**src/rtl/apb_bus_master.sv**
```systemverilog
// apb_bus_master: single-initiator APB bridge to GPIO (slave 0) and UART (slave 1) with wait-state timeout
module apb_bus_master #(
  parameter int TIMEOUT = 15
) (
  input  logic       clk,
  input  logic       rst_n,
  input  logic       req_valid,
  output logic       req_ready,
  input  logic       req_write,
  input  logic [2:0] req_addr,
  input  logic [7:0] req_wdata,
  output logic       rsp_valid,
  output logic [7:0] rsp_rdata,
  output logic       rsp_err,
  output logic [1:0] PSEL,
  output logic       PENABLE,
  output logic       PWRITE,
  output logic [1:0] PADDR,
  output logic [7:0] PWDATA,
  input  logic [7:0] PRDATA0,
  input  logic [7:0] PRDATA1,
  input  logic       PREADY0,
  input  logic       PREADY1
);
  localparam int CW = TIMEOUT > 0 ? $clog2(TIMEOUT + 1) : 1;
  localparam logic [CW-1:0] TO = CW'(TIMEOUT);
  typedef enum logic [1:0] {IDLE, SETUP, ACCESS} state_t;
  state_t state, state_nxt;
  logic idx, sel_ready, timeout, done, accept;
  logic [7:0] sel_data;
  logic [CW-1:0] cnt;
  always_comb begin
    sel_ready = idx ? PREADY1 : PREADY0;
    sel_data = idx ? PRDATA1 : PRDATA0;
    req_ready = rst_n && state == IDLE;
    accept = req_valid && req_ready;
    // abort on the edge that ends the TIMEOUT-th PREADY-low ACCESS cycle
    timeout = TIMEOUT != 0 && !sel_ready && cnt + CW'(1) == TO;
    done = state == ACCESS && (sel_ready || timeout);
    PSEL = state == IDLE ? 2'b00 : {idx, !idx};
    PENABLE = state == ACCESS;
    state_nxt = state == IDLE ? (accept ? SETUP : IDLE) :
                state == SETUP ? ACCESS : (done ? IDLE : ACCESS);
  end
  always_ff @(posedge clk) begin
    if (!rst_n) begin
      state <= IDLE;
      idx <= 1'b0;
      cnt <= '0;
      PWRITE <= 1'b0;
      PADDR <= 2'b00;
      PWDATA <= 8'h00;
      rsp_valid <= 1'b0;
      rsp_rdata <= 8'h00;
      rsp_err <= 1'b0;
    end else begin
      state <= state_nxt;
      rsp_valid <= done;
      if (accept) begin
        idx <= req_addr[2];
        PWRITE <= req_write;
        PADDR <= req_addr[1:0];
        PWDATA <= req_wdata;
        cnt <= '0;
      end else if (state == ACCESS && !sel_ready) begin
        cnt <= cnt + CW'(1);
      end
      if (done) begin
        rsp_rdata <= (sel_ready && !PWRITE) ? sel_data : 8'h00;
        rsp_err <= !sel_ready;
      end
    end
  end
endmodule

```
**config.mk**
```make
export PLATFORM = ihp-sg13g2
export DESIGN_NAME = apb_bus_master
export DESIGN_NICKNAME = d
export VERILOG_FILES = /design/src/rtl/apb_bus_master.sv
export SDC_FILE = /design/constraint.sdc
export NUM_CORES = 1
export LEC_CHECK = 0
export BUFFER_PORTS_ARGS = -buffer_cell sg13g2_buf_4
export CORE_AREA = 24 24 99 102
export CTS_CLUSTER_DIAMETER = 100
export DETAILED_ROUTE_END_ITERATION = 7
export DIE_AREA = 0 0 123 126
export PLACE_DENSITY = 0.74
export SLEW_MARGIN = 20
export SYNTH_ARGS = -nofsm -noshare
export SYNTH_HDL_FRONTEND = slang
export SYNTH_SLANG_ARGS = --single-unit
```
**constraint.sdc**
```tcl
create_clock -name clk -period 1.2 [get_ports clk]
set_input_delay 0.24 -clock clk [delete_from_list [all_inputs] [get_ports clk]]
set_output_delay 0.24 -clock clk [all_outputs]
set_load 0.01 [all_outputs]
```
==> impl_metrics.env, run 1 <==
export IMPL_status="finished clean"
export IMPL_crit_start="state[1]$_SDFF_PP0_"
export IMPL_hpwl_um=4415
export IMPL_period_share_pct=87.97
export IMPL_rsz0062_at_grt="false"
export IMPL_num_antenna_cells=0
export IMPL_synthCells=142
export IMPL_arrival_ns=1.12
export IMPL_gp_congestion=0.5668
export IMPL_grt_pass1_vias=1218
export IMPL_wl_per_cell_um=22.58
export IMPL_rows=19
export IMPL_h_tree_depth=2
export IMPL_synth_avg_cell_area_um2=17.34
export IMPL_maxSlewHeadroom_pct=90.74
export IMPL_switching_share_pct=15.66
export IMPL_clock_latency_ns=0.20
export IMPL_clk_path_buf_depth=2
export IMPL_slew_viol_final=0
export IMPL_setup_viol=0
export IMPL_grt_start_max_net_pins=9
export IMPL_drive_gt1_share_pct=29.00
export IMPL_power_density_nw_per_um2=538.6
export IMPL_post_place_cells=225
export IMPL_fp_dieW_um=123
export IMPL_place_ws_ns=0.04943
export IMPL_hold_path_class="in -> reg"
export IMPL_grt_pass1_wl_um=8164
export IMPL_ir_worst_vdd_v=0.003889
export IMPL_critPathCaptureType="register"
export IMPL_cp_start_kind="register"
export IMPL_numCtsBuffers=5
export IMPL_cts_root_buf="buf_4"
export IMPL_intPower_mw=1.596
export IMPL_wirelength_um=5215
export IMPL_synth_seq_cells=28
export IMPL_fin_crit_ns=1.056
export IMPL_seqPwrFrac_pct=70.1
export IMPL_grt_overflow=0
export IMPL_drv_fanout=0
export IMPL_antenna_found_initial=0
export IMPL_timing_rr_start="state[1]$_SDFF_PP0_"
export IMPL_syn_area_um2=2462
export IMPL_hold_viol=0
export IMPL_firstDrtPassIters=4
export IMPL_p_total_mw=1.893
export IMPL_io_buffers=57
export IMPL_cp_max_fo=8
export IMPL_setup_slack_ns=0.1444
export IMPL_worstSetupPathType="reg -> reg"
export IMPL_antenna_left=0
export IMPL_synth_distinct_cells=26
export IMPL_ctsHoldBuffers=0
export IMPL_ys_seq_area_share_pct=55.71
export IMPL_skew_ns=0.004427
export IMPL_drt_iter0_drc=77
export IMPL_fmax_ghz=0.9473
export IMPL_p_comb_share_pct=11.9
export IMPL_start_util_pct=45.78
export IMPL_vias=1118
export IMPL_n_tap_cell=0
export IMPL_cts_sinks=28
export IMPL_switching_power_mw=0.2963
export IMPL_power_frac_clock_pct=18.0
export IMPL_die_h_um=126
export IMPL_remaining_drc_errors=0
export IMPL_dieArea_um2=15500
export IMPL_min_from="req_wdata[6]"
export IMPL_fin_nets=266
export IMPL_viasPerCell=4.840
export IMPL_fillers=271
export IMPL_power_leakage_nw=141.2
export IMPL_track_usage_pct=4.872
export IMPL_fin_tns_setup_ns=0
export IMPL_area_delta_synth_final_pct=42.74
export IMPL_ios=58
export IMPL_maxCapViolations=0
export IMPL_cts_tree="built"
export IMPL_worst_pin_slew_ns=0.2321
export IMPL_yosysWarnings=1
export IMPL_clk_pin_slew_ns=0.05
export IMPL_fin_cells=231
export IMPL_design_core_area_um2=5378
export IMPL_required_ns=1.27
[power groups by stage]
stage          clock [mW]  sequential (mW)  combinational, mW
2_1_floorplan           0             1.35              0.102
3_3_place_gp            0             1.34              0.218
3_5_place_dp            0             1.35              0.221
4_1_cts             0.356             1.33              0.222
5_1_grt             0.394             1.33              0.246
6_report            0.341             1.33              0.225
[cells in the mapped netlist]
library cell	instances	area share [%]
nor3_1	3	1.1
mux2_2	1	0.81
nor2b_1	2	0.74
tiehi	1	0.29
and3_1	1	0.52
o21ai_1	21	7.7
a221oi_1	1	0.59
nand3_1	1	0.37
buf_1	2	0.59
and2_1	2	0.74
dfrbpq_1	28	56
buf_2	2	0.74
and4_1	1	0.59
nand3b_1	1	0.52
a21oi_1	1	0.37
inv_1	12	2.7
xnor2_1	4	2.4
inv_2	1	0.29
nor2_1	9	2.7
nand2b_2	1	0.59
buf_8	3	2.9
mux2_1	8	5.9
nand2_1	33	9.7
a21oi_2	1	0.59
buf_4	1	0.59
nand2b_1	1	0.37
[per-layer routing]
layer	vias to the layer above	track usage, %	wire, um
Metal1	627	-	-
Metal5	-	0	0
Metal2	480	11.52	2510
Metal4	0	0	47
Metal3	11	8.341	2657
[cell usage in the layout, fill, tap and decap left out, drive strengths merged]
cell	n
a21oi	2
a221oi	1
and2	2
and3	1
and4	1
buf	70
dfrbpq	28
inv	13
mux2	9
nand2	33
nand2b	2
nand3	1
nand3b	1
nor2	9
nor2b	2
nor3	3
o21ai	21
tiehi	28
xnor2	4
[repair_timing]
item	CTS	global route
setup buffers	0	1
resized for setup	0	0
hold endpoints to repair	0	0
setup endpoints to repair	0	2
[state kept, by name (all words and copies together) (netlist names)]
signal     count
PWDATA         8
rsp_rdata      8
cnt            4
PADDR          2
state          2
PWRITE         1
idx            1
rsp_err        1
rsp_valid      1
[through the flow]
stage                     utilization (%)  hold WS [ns]  cell area [um2]
after floorplan                         -        0.2779             2658
after global placement              63.56        0.2850             3418
after detailed placement            63.56        0.2931             3418
after CTS                           64.91        0.1896             3491
after global routing                65.35        0.1905             3514
final                               65.35        0.1974             3514
[worst paths after layout]
kind,end,slack [ns],cells after the start
max,PWDATA[1]$_SDFFE_PN0P_,0.14,5
min,PWDATA[6]$_SDFFE_PN0P_,0.20,3
max reg2reg,PWDATA[1]$_SDFFE_PN0P_,0.14,5
min reg2reg,PWDATA[6]$_SDFFE_PN0P_,0.30,2
[cells by family after synthesis]
group / share of synthesized area [%]
AO/OA/AOI/OAI: 9.285
XOR/XNOR: 2.358
buffers and inverters: 7.738
flip-flops: 55.71
multiplexers: 6.706
other: 0.2948
AND/OR/NAND/NOR: 17.91
[worst max-delay path, stage by stage (launching register included)]
cell and delay (ns):
dfrbpq_1 0.21, nor2_1 0.14, and3_1 0.25, buf_1 0.20, nand2_1 0.09, o21ai_1 0.05
[final cells by class]
cell class	instances	area, um2	area share (%)
Tie cell	28	203.2	5.782
Clock buffer	5	72.58	2.065
Sequential cell	28	1372	39.03
Inverter	13	72.58	2.065
Multi-Input combinational cell	92	892.7	25.40
Timing Repair Buffer	65	901.8	25.66
Note: power is estimated with default switching activity, not from simulation.
==> inputs of run 2 (changes only) <==
ABC_AREA = 1   (was not set)
CORE_AREA = 24 24 102 105   (was 24 24 99 102)
DIE_AREA = 0 0 126 129   (was 0 0 123 126)
PLACE_DENSITY = 0.72   (was 0.74)
==> run 2 against run 1 <==
Net effect:
- total power is 1.3% higher
- sequential share of layout area decreased by 2.5 points
- flip-flop and latch count unchanged
- register-to-register slack improved by 0.07 ns
- synthesized area increased by 7.3%
- clock power hardly changed
- first-iteration DRC count fell by 51%
- combinational power up 10%
- critical path type is now reg -> out
==> impl_metrics.env, run 2 <==
export IMPL_status="finished clean"
export IMPL_final_cell_mix="buf_4, nand2_1, dfrbpq_1, tiehi, inv_1"
export IMPL_slew_viol_final=0
export IMPL_clk_pin_slew_ns=0.05
export IMPL_track_usage_pct=4.765
export IMPL_num_antenna_cells=0
export IMPL_yosysWarnings=1
export IMPL_r2r_cells=8
export IMPL_synth_top_area_cell="dfrbpq_1"
export IMPL_wirelength_um=5548
export IMPL_clock_latency_ns=0.19
export IMPL_synthCells=183
export IMPL_synth_seq_cells=28
export IMPL_remaining_drc_errors=0
export IMPL_drv_fanout=0
export IMPL_cp_start_kind="register"
export IMPL_routedLengthmetal2_um=2998
export IMPL_final_common_cell="buf_4"
export IMPL_vias=1267
export IMPL_ys_seq_area_share_pct=51.92
export IMPL_fin_crit_ns=1.071
export IMPL_syn_area_um2=2642
export IMPL_die_h_um=129
export IMPL_cp_max_fo=7
export IMPL_dpl_cell_area_um2=3681
export IMPL_cts_tree="built"
export IMPL_ctsResizeCount=0
export IMPL_design_core_area_um2=5879
export IMPL_viasPerCell=4.574
export IMPL_skew_ns=0.003663
export IMPL_fin_tns_setup_ns=0
export IMPL_rsz0062_at_grt="false"
export IMPL_fp_dieW_um=126
export IMPL_yosys_top_cells_count="nand2_1, dfrbpq_1, inv_1"
export IMPL_power_leakage_nw=151.8
export IMPL_grt_overflow=0
export IMPL_place_ws_ns=0.1622
export IMPL_ff2ff_setup_slack_ns=0.21
export IMPL_hpwl_um=4851
export IMPL_rows=20
export IMPL_area_delta_synth_final_pct=42.17
export IMPL_holdPathStages=3
export IMPL_ir_worst_vdd_v=0.005997
export IMPL_period_share_pct=89.26
export IMPL_yosys_top_cells_area="dfrbpq_1, nand2_1, nand3_1, inv_1, nor2_1"
export IMPL_cts_sinks=28
export IMPL_ios=58
export IMPL_post_place_cells=272
export IMPL_worstSetupPathType="reg -> out"
export IMPL_clk_path_buf_depth=2
export IMPL_drt_iter0_drc=38
export IMPL_grt_pass1_wl_um=8395
export IMPL_hold_viol=0
export IMPL_cts_setup_buffers=0
export IMPL_yosysMostFrequentCell="nand2_1"
export IMPL_grt_start_max_net_pins=9
export IMPL_design_area_um2=3756
export IMPL_antenna_left=0
export IMPL_critPathCaptureType="output pin"
export IMPL_grt_pass1_vias=1335
export IMPL_n_tap_cell=0
export IMPL_antenna_found_initial=0
export IMPL_gp_congestion=0.5178
export IMPL_wl_per_cell_um=20.03
export IMPL_min_from="rst_n"
export IMPL_required_ns=0.96
export IMPL_start_util_pct=44.94
export IMPL_timing_rr_start="idx$_SDFFE_PN0P_"
export IMPL_ctsHoldBuffers=0
export IMPL_top_regs="PWDATA: 8 flops, rsp_rdata: 8 flops, cnt: 4 flops"
export IMPL_fmax_ghz=0.9336
export IMPL_maxSlewHeadroom_pct=93.98
export IMPL_fin_cells=277
export IMPL_h_tree_depth=2
export IMPL_wl_metal3_um=2550
export IMPL_firstDrtPassIters=4
export IMPL_arrival_ns=0.83
export IMPL_hold_path_end="rsp_valid$_SDFF_PN0_"
export IMPL_maxCapViolations=0
export IMPL_drive_gt1_share_pct=31.05
export IMPL_worst_pin_slew_ns=0.1510
export IMPL_setup_slack_ns=0.1289
export IMPL_fin_nets=312
export IMPL_power_density_nw_per_um2=510.4
export IMPL_synth_distinct_cells=20
export IMPL_numCtsBuffers=5
export IMPL_hold_path_class="in -> reg"
export IMPL_worstReg2RegEnd="rsp_rdata[6]$_SDFFE_PN0P_"
export IMPL_synth_top_area_share_pct=51.92
export IMPL_io_buffers=57
export IMPL_cts_root_buf="buf_4"
export IMPL_dieArea_um2=16250
export IMPL_setup_viol=0
export IMPL_synth_top_flop_cell="dfrbpq_1"
export IMPL_routed_wl_metal4_um=0
export IMPL_synth_avg_cell_area_um2=14.44
## run 2: cell types whose count changed after synthesis, moves of 3 or more
cell / change
o21ai_1: -8
xnor2_1: -3
a21oi_1: +11
inv_1: +15
nor2_2: +4
nand3_1: +18
mux2_1: -8
nor2_1: +8
nand2_2: +11
## run 2: worst max-delay path by stage
stage	slack, ns	depth (start not counted)	startpoint	endpoint
2_1_floorplan	0.35	8	rst_n	PWRITE$_SDFFE_PN0P_
3_3_place_gp	0.22	9	rst_n	PWDATA[2]$_SDFFE_PN0P_
3_5_place_dp	0.16	9	rst_n	PWDATA[3]$_SDFFE_PN0P_
4_1_cts	0.08	4	idx$_SDFFE_PN0P_	PSEL[1]
5_1_grt	0.03	4	idx$_SDFFE_PN0P_	PSEL[1]
6_report	0.13	4	idx$_SDFFE_PN0P_	PSEL[1]
## run 2: stage by stage
| stage | utilization (%) | power [mW] | hold WS (ns) |
|---|---|---|---|
| after floorplan | - | 1.460 | 0.2858 |
| after global placement | 62.62 | 1.595 | 0.2815 |
| after detailed placement | 62.62 | 1.599 | 0.2874 |
| after CTS | 63.86 | 1.932 | 0.2062 |
| after global routing | 63.89 | 1.998 | 0.1996 |
| final | 63.89 | 1.917 | 0.2090 |
## run 2: critical path, stage by stage, from the launching register on
cell and delay [ns]:
dfrbpq_1 0.23, inv_2 0.07, buf_2 0.12, nor2_1 0.09, buf_4 0.11
## run 2: area by class of cell
class,count,area (um2)
clock buffer,5,72.58
fill,329,2123
inverter,31,179.6
multi-input combinational,117,1018
sequential,28,1372
tie,28,203.2
timing repair buffer,68,910.8
## run 2: where the power goes
group | internal (mW) | total [mW] | switching, mW
Combinational | 0.128 | 0.248 | 0.120
Clock | 0.154 | 0.338 | 0.184
Sequential | 1.31 | 1.33 | 0.0208
## run 2: routing by layer
layer / vias up / global-route usage (%) / part of all wire [%]
Metal5: - / 0 / 0
Metal4: 0 / 0 / 0
Metal3: 0 / 7.855 / 46
Metal2: 517 / 11.68 / 54
Metal1: 750 / - / -
## run 2: cells by family (layout without fill, tap and decap cells)
| group | after synthesis | after routing | synth area share (%) |
|---|---|---|---|
| AND/OR/NAND/NOR | 91 | 91 | 29.40 |
| buffers and inverters | 37 | 104 | 9.272 |
| flip-flops | 28 | 28 | 51.92 |
| AO/OA/AOI/OAI | 25 | 25 | 8.585 |
| other | 1 | 28 | 0.2747 |
| XOR/XNOR | 1 | 1 | 0.5495 |
==> inputs of run 3 (changes only) <==
PLACE_DENSITY = 0.75   (was 0.72)
clock period = 0.9 ns   (was 1.2 ns; I/O delays follow)
==> run 3 against run 2 <==
Net effect:
- register-to-register slack lost 0.18 ns
- via count grew 4.0%
- first-iteration DRC count shrank 7.9%
- combinational power grew 53%
- non-clock buffer count grew 11
- critical path depth grew 4
- clock-buffer cell count is the same
- design area grew 6.6%
- die area is the same
- final cell count grew 4.0%
- critical path type is now reg -> reg
- critical endpoint is now rsp_rdata[0]$_SDFFE_PN0P_
- largest cell class unchanged
==> impl_metrics.env, run 3 (synthesized netlist as in run 2, its figures left out) <==
export IMPL_dieArea_um2=16250
export IMPL_numCtsBuffers=5
export IMPL_cp_cell_sequence="inv_4, nand2_1, nand2_2, nor2_1, nor2_2, buf_2, nand3_1, nand2_1"
export IMPL_worst_pin_slew_ns=0.1566
export IMPL_hpwl_um=4965
export IMPL_ctsHoldBuffers=0
export IMPL_vias=1318
export IMPL_holdPathStages=3
export IMPL_antenna_found_initial=0
export IMPL_clk_pin_slew_ns=0.05
export IMPL_clock_latency_ns=0.19
export IMPL_fin_tns_setup_ns=0
export IMPL_min_from="rst_n"
export IMPL_hold_path_end="state[1]$_SDFF_PP0_"
export IMPL_r2r_cells=8
export IMPL_fmax_ghz=1.155
export IMPL_setup_slack_ns=0.03438
export IMPL_n_tap_cell=0
export IMPL_wirelength_um=5738
export IMPL_start_util_pct=44.94
export IMPL_drive_gt1_share_pct=39.93
export IMPL_drv_fanout=0
export IMPL_cp_top_family="simple AND/OR/NAND/NOR gates"
export IMPL_grt_pass1_vias=1373
export IMPL_power_density_nw_per_um2=652.0
export IMPL_top_regs="PWDATA: 8 flops, rsp_rdata: 8 flops, cnt: 4 flops"
export IMPL_crit_buf_inv=2
export IMPL_switching_share_pct=17.11
export IMPL_io_buffers=57
export IMPL_hold_path_class="in -> reg"
export IMPL_ios=58
export IMPL_design_core_area_um2=5879
export IMPL_drt_iter0_drc=35
export IMPL_critPathCaptureType="register"
export IMPL_seq_area_um2=1381
export IMPL_intPower_mw=2.163
export IMPL_wl_per_cell_um=19.92
export IMPL_die_h_um=129
export IMPL_p_comb_share_pct=14.6
export IMPL_grt_overflow=0
export IMPL_arrival_ns=0.94
export IMPL_rsz0062_at_grt="true"
export IMPL_viasPerCell=4.576
export IMPL_track_usage_pct=4.860
export IMPL_gp_congestion=0.5296
export IMPL_worstSetupPathType="reg -> reg"
export IMPL_maxSlewHeadroom_pct=93.76
export IMPL_worstReg2RegEnd="rsp_rdata[0]$_SDFFE_PN0P_"
export IMPL_slowest_stage="dfrbpq_2"
export IMPL_fp_dieW_um=126
export IMPL_fillers=319
export IMPL_seqPwrFrac_pct=68.2
export IMPL_required_ns=0.97
export IMPL_antenna_left=0
export IMPL_final_common_cell="buf_4"
export IMPL_timing_rr_start="idx$_SDFFE_PN0P_"
export IMPL_grt_pass1_wl_um=8589
export IMPL_period_share_pct=96.18
export IMPL_multi_input_area_um2=1067
export IMPL_critPathMaxStageDelay_ns=0.22
export IMPL_rows=20
export IMPL_power_leakage_nw=139.6
export IMPL_ir_worst_vdd_v=0.01161
export IMPL_cp_max_fo=5
export IMPL_cts_root_buf="buf_4"
export IMPL_ff2ff_setup_slack_ns=0.03
export IMPL_remaining_drc_errors=0
export IMPL_firstDrtPassIters=4
export IMPL_grt_start_max_net_pins=9
export IMPL_crit_top_cell="nand2_1"
export IMPL_h_tree_depth=2
export IMPL_place_ws_ns=-0.02707
export IMPL_hold_viol=0
export IMPL_clk_path_buf_depth=2
export IMPL_setup_viol=0
export IMPL_skew_ns=0.007014
export IMPL_cts_tree="built"
export IMPL_cp_start_kind="register"
export IMPL_final_cell_mix="buf_4, nand2_1, tiehi"
export IMPL_fin_nets=323
export IMPL_fin_crit_ns=0.8656
export IMPL_slew_viol_final=0
export IMPL_cts_sinks=28
export IMPL_maxCapViolations=0
export IMPL_hold_ws_ns=0.1535
export IMPL_status="finished clean"
export IMPL_area_delta_synth_final_pct=51.51
export IMPL_power_frac_clock_pct=17.3
export IMPL_switching_power_mw=0.4465
export IMPL_num_antenna_cells=0
[run 3: changes by cell type in the layout (fill, tap and decap cells not counted), moves of 5 or more]
cell      change
dfrbpq_1      -5
dfrbpq_2      +5
buf_8         +5
nand2_2       +5
nand2_1       -5
[run 3: metrics by stage]
stage / power, mW / instance area (um2) / std cells / utilization, %
global placement: 2.145 / 3770 / 278 / 64.14
finish: 2.610 / 4003 / 288 / 68.09
detailed placement: 2.152 / 3770 / 278 / 64.14
floorplan: 1.946 / 2838 / 210 / -
global route: 2.717 / 4003 / 288 / 68.09
CTS: 2.614 / 3886 / 285 / 66.11
[run 3: worst max path at each step]
stage | slack, ns | cells after the start | endpoint | start
4_1_cts | 0.02 | 3 | PSEL[0] | idx$_SDFFE_PN0P_
2_1_floorplan | 0.10 | 7 | PWRITE$_SDFFE_PN0P_ | state[0]$_SDFF_PN0_
6_report | 0.03 | 8 | rsp_rdata[0]$_SDFFE_PN0P_ | idx$_SDFFE_PN0P_
3_5_place_dp | -0.03 | 7 | cnt[2]$_SDFFE_PP0P_ | idx$_SDFFE_PN0P_
3_3_place_gp | 0.02 | 7 | cnt[2]$_SDFFE_PP0P_ | PREADY1
5_1_grt | -0.04 | 7 | rsp_err$_SDFFE_PN0P_ | state[1]$_SDFF_PP0_
[run 3: final cells by class]
| type | count | area share (%) |
|---|---|---|
| Clock buffer | 5 | 1.813 |
| Multi-Input combinational cell | 117 | 26.65 |
| Tie cell | 28 | 5.077 |
| Inverter | 31 | 4.714 |
| Sequential cell | 28 | 34.50 |
| Timing Repair Buffer | 79 | 27.24 |
[run 3: worst min-delay path, stage by stage]
cell and delay (ns):
buf_4 0.07, inv_4 0.04, nor3_1 0.04
[run 3: layer usage]
layer | up-vias | GRT usage, % | wire length [um]
Metal5 | - | 0 | 0
Metal1 | 770 | - | -
Metal4 | 0 | 0 | 41
Metal3 | 7 | 8.207 | 2625
Metal2 | 541 | 11.66 | 3070
[run 3: timing repair]
| item | in CTS | in global routing |
|---|---|---|
| pin swaps | 1 | 10 |
| gates resized for setup | 6 | 23 |
| setup buffers | 3 | 3 |
| setup endpoints to repair | 5 | 18 |
[run 3: power by group through the flow]
stage	clock (mW)	sequential [mW]	combinational, mW
final	0.451	1.78	0.380
after global routing	0.519	1.78	0.416
after CTS	0.476	1.78	0.362
after detailed placement	0	1.80	0.353
after global placement	0	1.80	0.348
after floorplan	0	1.80	0.146
